### src/rtl/rainbow_sequencer.sv
// RainbowRGB colour-wheel sequencer: steps six hue phases on rising STT edges of the active PWM channel.
// Optional watchdog forced-advance is compiled in when RAINBOW_WATCHDOG_EN is defined.
module rainbow_sequencer #(
    parameter int unsigned   TW          = 25,
    parameter logic [TW-1:0] TIMEOUT_CYC = 25'd16100000
) (
    input  logic       CLK,
    input  logic       RST_N,
    input  logic       EN,
    input  logic       STT_R,
    input  logic       STT_G,
    input  logic       STT_B,
    output logic       FLAG_R,
    output logic       FLAG_G,
    output logic       FLAG_B,
    output logic [2:0] PHASE,
    output logic       ADV,
    output logic       WD_ERR
);

    typedef enum logic [2:0] {
        P0 = 3'd0,
        P1 = 3'd1,
        P2 = 3'd2,
        P3 = 3'd3,
        P4 = 3'd4,
        P5 = 3'd5
    } phase_t;

    localparam int CH_R = 0;
    localparam int CH_G = 1;
    localparam int CH_B = 2;

    phase_t     phase_reg;
    phase_t     phase_next;
    logic       flag_r_reg;
    logic       flag_g_reg;
    logic       flag_b_reg;
    logic       adv_reg;
    logic [2:0] stt_in;
    logic [2:0] evt;
    logic       active_evt;
    logic       advance;

    assign stt_in = {STT_B, STT_G, STT_R};

    // History resets high so an STT already asserted at reset is not seen as an edge.
    generate
        for (genvar gi = 0; gi < 3; gi++) begin : g_edge
            logic stt_q_reg;
            always_ff @(posedge CLK or negedge RST_N) begin
                if (!RST_N) begin
                    stt_q_reg <= 1'b1;
                end else begin
                    stt_q_reg <= stt_in[gi];
                end
            end
            assign evt[gi] = stt_in[gi] & ~stt_q_reg;
        end
    endgenerate

    always_comb begin
        active_evt = 1'b0;
        case (phase_reg)
            P0, P3:  active_evt = evt[CH_G];
            P1, P4:  active_evt = evt[CH_R];
            P2, P5:  active_evt = evt[CH_B];
            default: active_evt = 1'b0;
        endcase
    end

    always_comb begin
        phase_next = (phase_reg == P5) ? P0 : phase_t'(phase_reg + 3'd1);
    end

`ifdef RAINBOW_WATCHDOG_EN
    logic [TW-1:0] wd_count_reg;
    logic          wd_err_reg;
    logic          timeout;

    assign timeout = (wd_count_reg == TIMEOUT_CYC - 1'b1);
    assign advance = EN & (active_evt | timeout);

    // A real event at the timeout cycle wins: one advance, no error.
    always_ff @(posedge CLK or negedge RST_N) begin
        if (!RST_N) begin
            wd_count_reg <= '0;
            wd_err_reg   <= 1'b0;
        end else if (EN) begin
            if (advance) begin
                wd_count_reg <= '0;
                if (!active_evt) begin
                    wd_err_reg <= 1'b1;
                end
            end else begin
                wd_count_reg <= wd_count_reg + 1'b1;
            end
        end
    end

    assign WD_ERR = wd_err_reg;
`else
    assign advance = EN & active_evt;
    // Evaluates to 0; keeps the timeout parameter referenced in the watchdog-less build.
    assign WD_ERR  = 1'b0 & (|TIMEOUT_CYC);
`endif

    always_ff @(posedge CLK or negedge RST_N) begin
        if (!RST_N) begin
            phase_reg  <= P0;
            flag_r_reg <= 1'b1;
            flag_g_reg <= 1'b1;
            flag_b_reg <= 1'b0;
            adv_reg    <= 1'b0;
        end else begin
            adv_reg <= advance;
            if (advance) begin
                phase_reg <= phase_next;
                // Only the incoming phase's channel receives its new direction.
                case (phase_next)
                    P0:      flag_g_reg <= 1'b1;
                    P1:      flag_r_reg <= 1'b0;
                    P2:      flag_b_reg <= 1'b1;
                    P3:      flag_g_reg <= 1'b0;
                    P4:      flag_r_reg <= 1'b1;
                    P5:      flag_b_reg <= 1'b0;
                    default: flag_g_reg <= flag_g_reg;
                endcase
            end
        end
    end

    assign PHASE  = phase_reg;
    assign FLAG_R = flag_r_reg;
    assign FLAG_G = flag_g_reg;
    assign FLAG_B = flag_b_reg;
    assign ADV    = adv_reg;

endmodule
### config.mk
export PLATFORM = asap7
export DESIGN_NAME = rainbow_sequencer
export DESIGN_NICKNAME = d
export VERILOG_FILES = /design/src/rtl/rainbow_sequencer.sv
export SDC_FILE = /design/constraint.sdc
export NUM_CORES = 1
export LEC_CHECK = 0
export ABC_AREA = 0
export BUFFER_PORTS_ARGS = -buffer_cell BUFx2_ASAP7_75t_R
export CORE_AREA = 1 1 5.1 5.3
export CORNER = TC
export CTS_BUF_LIST = BUFx2_ASAP7_75t_R
export CTS_CLUSTER_DIAMETER = 50
export CTS_CLUSTER_SIZE = 28
export DETAILED_ROUTE_END_ITERATION = 12
export DIE_AREA = 0 0 6.1 6.3
export GPL_TIMING_DRIVEN = 1
export PLACE_DENSITY_LB_ADDON = 0.05
export SLEW_MARGIN = 5
export SYNTH_ARGS = -nofsm -noshare
export SYNTH_HDL_FRONTEND = slang
export SYNTH_SLANG_ARGS = --single-unit
### constraint.sdc
# times in ps, capacitances in fF
create_clock -name CLK -period 379 [get_ports CLK]
set_input_delay 56.85 -clock CLK [delete_from_list [all_inputs] [get_ports CLK]]
set_output_delay 56.85 -clock CLK [all_outputs]
set_load 0.5 [all_outputs]
# Word-level counts from Yosys, hierarchy flattened
# Index checks and enable logic that the tools add are counted.
[classes] n_mux=5 multipliers=0 n_addsub=1 shifts=0 eq_ne=10 n_div=0 n_bitwise=7 reduce_logical=11 n_lt_le_gt_ge=0
[op_table] operator="$eq 3x2->1 const B" count=4
[op_table] operator="$eq 3x3->1 const B" count=4
[op_table] operator="$eq 3x1->1 const B" count=2
[op_table] operator="$logic_not 3->1" count=2
[op_table] operator="$pmux 1 s2" count=3
[op_table] operator="$reduce_and 2->1" count=3
[op_table] operator="$reduce_bool 2->1" count=3
[op_table] operator="$reduce_or 2->1" count=3
[op_table] operator="$and 1x1->1" count=4
[op_table] operator="$add 3x1->3 const B" count=1
[op_table] operator="$mux 3" count=1
[op_table] operator="$not 1->1" count=3
[op_table] operator="$pmux 1 s3" count=1
[totals] output_inout_bits=8 ff_bits=10 ramBits=0 romBits=0 mem_count=0 latchBits=0 input_bits=6

# Logic depth before layout (Yosys ltp)
# Gate-level depths: netlist of run 1.
[depth] word_depth=5 mapped_depth=8 ltp_nobuf=5

# Least setup slack after synthesis of run 1
# No wires, ideal clock.
[synth_timing] path_kind="reg2reg" start="reg phase_reg[0] (netlist: PHASE[0])" end="reg flag_g_reg (netlist: FLAG_G)" required_ps=350.7 arrival_ps=233.2 path_slack_ps=117.6 path_stages_with_launch=9 path_buffers=3 cell_sequence="DFFASRHQNx1 -> BUFx12f -> XOR2x1 -> AND4x1 -> AO21x2 -> BUFx6f -> OA21x2 -> BUFx6f -> AOI221x1"
[synth_via] elab_chain_cells=5 elab_cells_between_ends=18 classes_between="add/sub: 1; eq/ne: 6; mux: 3; bitwise: 1; reduce/logical: 7"
[synth_lines] item="start, declared" line_no="34" rtl="phase_t phase_reg;"
[synth_lines] item="start signal, assigned" line_no="118" rtl="phase_reg <= phase_next;"
[synth_lines] item="$eq 3x3->1, or another cell as far along" line_no="64" rtl="case (phase_reg)"
[synth_lines] item="$reduce_or 2->1" line_no="64"
[synth_lines] item="$pmux 1 s3 (*)" line_no="64"
[synth_lines] item="$and 1x1->1 (*)" line_no="103" rtl="assign advance = EN & active_evt;"
[synth_lines] item="via advance" line_no="43" rtl="logic advance;"
[synth_lines] item="$reduce_and 2->1 (no source line) (*)"
[synth_lines] item="end signal, assigned" line_no="127" rtl="default: flag_g_reg <= flag_g_reg;"
[synth_lines] item="end, declared" line_no="37" rtl="logic flag_g_reg;"
# The timed path passes the listed nets; every way through them passes the cells marked *.
# A chain may end at the register's enable or synchronous reset.

# Worst setup path in the final report of run 1
[layout_timing] start="reg phase_reg[0] (netlist: PHASE[0])" end="reg flag_r_reg (netlist: FLAG_R)"
[layout_via] elab_chain_cells=5 elab_cells_between_ends=18 classes_between="add/sub: 1; eq/ne: 7; mux: 3; bitwise: 1; reduce/logical: 6"
[layout_lines] item="$add 3x1->3, or another cell as far along" line_no="73" rtl="phase_next = (phase_reg == P5) ? P0 : phase_t'(phase_reg + 3'd1);"
[layout_lines] item="$mux 3 or $reduce_or 2->1 (tied branches)" line_no="73, 64"
[layout_lines] item="$eq 3x3->1, or another cell as far along" line_no="120" rtl="case (phase_next)"
[layout_lines] item="$reduce_bool 2->1 (no source line) or $and 1x1->1 (tied branches)"
[layout_lines] item="$reduce_and 2->1 (no source line)"
[layout_lines] item="end signal, assigned" line_no="111" rtl="flag_r_reg <= 1'b1;"
[layout_lines] item="end signal, assigned" line_no="122" rtl="P1: flag_r_reg <= 1'b0;"
[layout_lines] item="end signal, assigned" line_no="125" rtl="P4: flag_r_reg <= 1'b1;"
[layout_lines] item="end, declared" line_no="36" rtl="logic flag_r_reg;"
# Parallel ways exist; a longest one is shown, timed or not.

==> flow_summary.json, run 1 <==
{
  "vias": 551,
  "first_pass_iters": 4,
  "synth_top_area_share_pct": 44.3,
  "dpl.hpwl_um": 103,
  "fin_skew_ps": 2.54,
  "yosysMostFrequentCell": "DFFASRHQNx1",
  "final_hold_viol_count": 0,
  "slew_viol_final": 0,
  "syn_area_um2": 8.56,
  "cts_tree": "done",
  "wl_um": 134,
  "grt_util_m4_pct": 2.52,
  "gr-total-overflow": 0,
  "netlist_instances": 56,
  "ff2ff_path_depth": 5,
  "peakVddDrop_mv": 3.01,
  "yosys.area.top_type": "DFFASRHQNx1",
  "yosys-top-cells-area": "DFFASRHQNx1 44%, OA211x2 9.5%, AND2x2 5.1%",
  "num_io_pins": 14,
  "ys_seq_area_share_pct": 44.3,
  "nets": 82,
  "yosys_warnings": 1,
  "dieArea_um2": 38.4,
  "period_share_pct": 72.7,
  "slew_headroom_pct": 68.4,
  "grt_util_m3_pct": 7.89,
  "syn_to_final_growth_pct": 17.9,
  "synth_cell_type_count": 22,
  "grt_max_degree": 11,
  "grt_pass1_wl_um": 239,
  "grtUsagem2_pct": 11.7,
  "worst_setup_path_start_kind": "flip-flop",
  "power_density_nw_per_um2": 13200,
  "post-cts-setup-buffers": 0,
  "crit_chain": "XOR2x1 -> AND4x1 -> AO21x2 -> OA211x2 -> OA211x2",
  "finalSetupViolations": 0,
  "worst_path_largest_cell_delay_ps": 100,
  "cp-end-kind": "flip-flop",
  "run_status": "completed",
  "drt_iter0_drc": 13,
  "antenna_cells": 0,
  "post_drt_via_cell_ratio": 5.25,
  "clockRootBuffer": "BUFx2",
  "clk_pin_slew_ps": 21,
  "drive_above_1_share_pct": 46.7,
  "cp_max_fo": 8,
  "drc_errors": 0,
  "ys_async_sr_fraction_pct": 100,
  "crit_top_cell": "OA211x2",
  "hold_class": "in2async",
  "grt.busiest_layer": "M2",
  "worst_slack_ps": 104,
  "p_leak_nw": 6.66,
  "fp.dieW_um": 6.10,
  "min_period_ps": 275,
  "cp.arrival_ps": 312,
  "pre_cts_ws_ps": 103,
  "gp_congestion": 0.492,
  "cts_resized": 0,
  "portBuffers": 12,
  "cp_slowest_cell": "DFFASRHQNx1",
  "avgSynthCellArea_um2": 0.153,
  "rows": 15,
  "maxCapViolations": 0,
  "synth_common_cells": "10 x DFFASRHQNx1, 7 x OA211x2, 5 x AND2x2",
  "hold_buffers": 0,
  "rsz0062_at_grt": "no",
  "cts_htree_levels": 1,
  "worstMarginPinSlew_ps": 101,
  "cts_buffer_depth": 2,
  "fin_tns_setup_ps": 0,
  "die_y_um": 6.30,
  "synth_ff_type": "DFFASRHQNx1",
  "clk_latency_ps": 40,
  "grt_usage_pct": 5.06,
  "cts.sinks": 10,
  "ant_nets": 0,
  "initial_utilization_pct": 52.2,
  "wl_per_cell_um": 1.28,
  "core_um2": 16.4,
  "required_ps": 416,
  "grt_pass1_vias": 528,
  "ys_seq_elements": 10,
  "fmax_mhz": 3630,
  "path_class": "reg2reg",
  "cts_buffers": 3
}
-- power breakdown --
group | total (mW) | switching (mW) | internal, mW
clock network | 0.0203 | 0.0116 | 0.00876
registers | 0.0504 | 0.0146 | 0.0357
logic | 0.0627 | 0.0281 | 0.0347
total | 0.133 | 0.0543 | 0.0791
-- path summary, 6_finish.rpt --
path / slack (ps) / endpoint / start
max: 104 / FLAG_R / PHASE[0]
max reg2reg: 104 / FLAG_R / PHASE[0]
min: 12 / ADV / RST_N
max in group asynchronous: 328 / g_edge[1].stt_q_reg / RST_N
min in group CLK: 17 / g_edge[2].stt_q_reg / STT_B
min reg2reg: 65 / FLAG_G / FLAG_G
-- cell families after synthesis --
kind of cell,share of synthesized area [%]
compound gates,24.9
buf+inv,15.3
flops,44.3
simple gates,10.4
xor+xnor,4.09
other cells,1.02
-- layout by cell type (no fill, tap or decap), drive strengths merged --
cell type   n
AND2        5
AND3        4
AND4        1
AO21        5
AOI221      1
BUF        15
DFFASRHQN  10
INV         8
OA21        3
OA211       7
OAI21       3
TIEHI      10
TIELO       1
XNOR2       1
XOR2        1
-- metal layers --
layer / up-vias / wire length [um] / part of all wire (%)
M4: 12 / 17 / 13
M6: 0 / 0 / 0
M2: 290 / 47 / 35
M1: 212 / - / -
M3: 37 / 58 / 43
M7: - / 0 / 0
M5: 0 / 9 / 6.7
-- cell type report --
| class | count | area (um2) |
|---|---|---|
| Tap cell | 30 | 0.875 |
| Sequential cell | 10 | 3.79 |
| Multi-Input combinational cell | 31 | 3.37 |
| Inverter | 7 | 0.423 |
| Fill cell | 95 | 6.31 |
| Tie cell | 11 | 0.481 |
| Timing Repair Buffer | 12 | 0.875 |
| Clock buffer | 3 | 0.219 |
| Clock inverter | 1 | 0.0583 |
-- worst max-delay path: cells and delay by family (launching register included) --
family           cells  cell delay, ps
XOR/XNOR             1              43
AO/OA/AOI/OAI        3             104
AND/OR/NAND/NOR      1              23
flip-flops           1             100
-- stage by stage --
stage                     utilization (%)  instance area, um2  instances  power [mW]  hold slack [ps]
after floorplan                         -                8.95         65       0.118             30.2
after global placement               59.8                9.81        101       0.114             61.4
after detailed placement             59.8                9.81        101       0.114             61.4
after CTS                            61.5                10.1        105       0.134             13.6
after global routing                 61.5                10.1        105       0.139             12.9
final                                61.5                10.1        105       0.133             12.2
Power figures use the tool's default switching activity.
==> run 2, diff against run 1 <==
clock period = 290 ps   (was 379 ps; I/O delays follow)
==> flow_summary.json, run 2 (synthesis results as in run 1) <==
{
  "hold_buffers": 0,
  "syn_to_final_growth_pct": 19.3,
  "finalSetupViolations": 0,
  "drive_above_1_share_pct": 47.4,
  "finalCoreUtilization_pct": 62.2,
  "cp-end-kind": "flip-flop",
  "placed_cell_area_um2": 9.99,
  "fp.dieW_um": 6.10,
  "num_io_pins": 14,
  "vias": 553,
  "clk_latency_ps": 39,
  "drc_errors": 0,
  "final_area_um2": 10.2,
  "grt_util_m3_pct": 8.79,
  "fin_tns_setup_ps": 0,
  "worst_slack_ps": 23.4,
  "fmax_mhz": 3750,
  "multi_input_area_um2": 3.37,
  "peakVddDrop_mv": 3.59,
  "die_y_um": 6.30,
  "cts_buffers": 3,
  "p_leak_nw": 6.85,
  "gp_congestion": 0.507,
  "cts_resized": 0,
  "grt.busiest_layer": "M2",
  "grt_pass1_vias": 570,
  "cts_tree": "done",
  "run_status": "completed",
  "dpl.hpwl_um": 110,
  "drt_iter0_drc": 6,
  "clk_pin_slew_ps": 19,
  "cts_htree_levels": 1,
  "grt_util_m4_pct": 2.52,
  "grtUsagem2_pct": 10.4,
  "post-cts-setup-buffers": 0,
  "fillers": 100,
  "final_common_cell": "BUFx2",
  "grt_max_degree": 11,
  "r2r-start": "PHASE[0]",
  "clockRootBuffer": "BUFx2",
  "period_share_pct": 91.9,
  "startpoint": "PHASE[0]",
  "rows": 15,
  "portBuffers": 12,
  "grt_usage_pct": 5.08,
  "slew_headroom_pct": 72.6,
  "cp_max_fo": 8,
  "wl_per_cell_um": 1.26,
  "slew_viol_final": 0,
  "whs_ps": 1.61,
  "ant_nets": 0,
  "mostFrequentLayoutCells": "15 x BUFx2, 10 x DFFASRHQNx1, 10 x TIEHIx1",
  "post_drt_via_cell_ratio": 5.22,
  "cts.sinks": 10,
  "dieArea_um2": 38.4,
  "hold_class": "in2async",
  "path_class": "reg2reg",
  "core_um2": 16.4,
  "first_pass_iters": 2,
  "cts_buffer_depth": 2,
  "wl_um": 134,
  "worst_setup_path_start_kind": "flip-flop",
  "pre_cts_ws_ps": 22.3,
  "rsz0062_at_grt": "no",
  "maxCapViolations": 0,
  "cp.arrival_ps": 300,
  "min_period_ps": 267,
  "gr-total-overflow": 0,
  "antenna_cells": 0,
  "nets": 84,
  "power_density_nw_per_um2": 17300,
  "grt_pass1_wl_um": 242,
  "final-seq-area_um2": 3.79,
  "worstMarginPinSlew_ps": 87.8,
  "initial_utilization_pct": 52.2,
  "required_ps": 324,
  "fin_skew_ps": 2.32,
  "final_hold_viol_count": 0
}
==> run 2: cell type report <==
class	count	share of cell area, %
tie	11	4.71
inverter	7	4.14
clock buffer	3	2.14
tap	30	8.57
timing repair buffer	14	10.3
multi-input combinational	31	33.0
sequential	10	37.1
==> run 2: power breakdown <==
part	total [mW]	internal [mW]	switching [mW]
Clock	0.0237	0.0106	0.0130
Combinational	0.0901	0.0498	0.0403
Sequential	0.0630	0.0468	0.0162
Total	0.177	0.107	0.0695
==> run 2: metrics by stage <==
| step | power [mW] | cells |
|---|---|---|
| final | 0.177 | 106 |
| after global routing | 0.185 | 106 |
| after CTS | 0.177 | 106 |
| after detailed placement | 0.154 | 103 |
| after global placement | 0.154 | 103 |
| after floorplan | 0.154 | 65 |
==> run 2: final timing paths <==
check | cells past startpoint | slack [ps] | end
setup reg to reg | 5 | 23 | FLAG_R
max in group asynchronous | 1 | 251 | g_edge[1].stt_q_reg
min in group CLK | 1 | 6 | g_edge[2].stt_q_reg
hold / removal | 1 | 2 | PHASE[2]
setup / recovery | 5 | 23 | FLAG_R
hold reg to reg | 1 | 65 | FLAG_G
==> run 2: per-layer routing <==
metal	share of wire, %	routed length, um
M4	9.7	13
M5	6.7	9
M6	0	0
M7	0	0
M3	48	64
M2	35	47
==> run 2: worst max-delay path: stages, from the launching register on <==
cell and delay, ps:
DFFASRHQNx1 94, XOR2x1 40, AND4x1 22, AO21x2 36, OA211x2 36, OA211x2 32
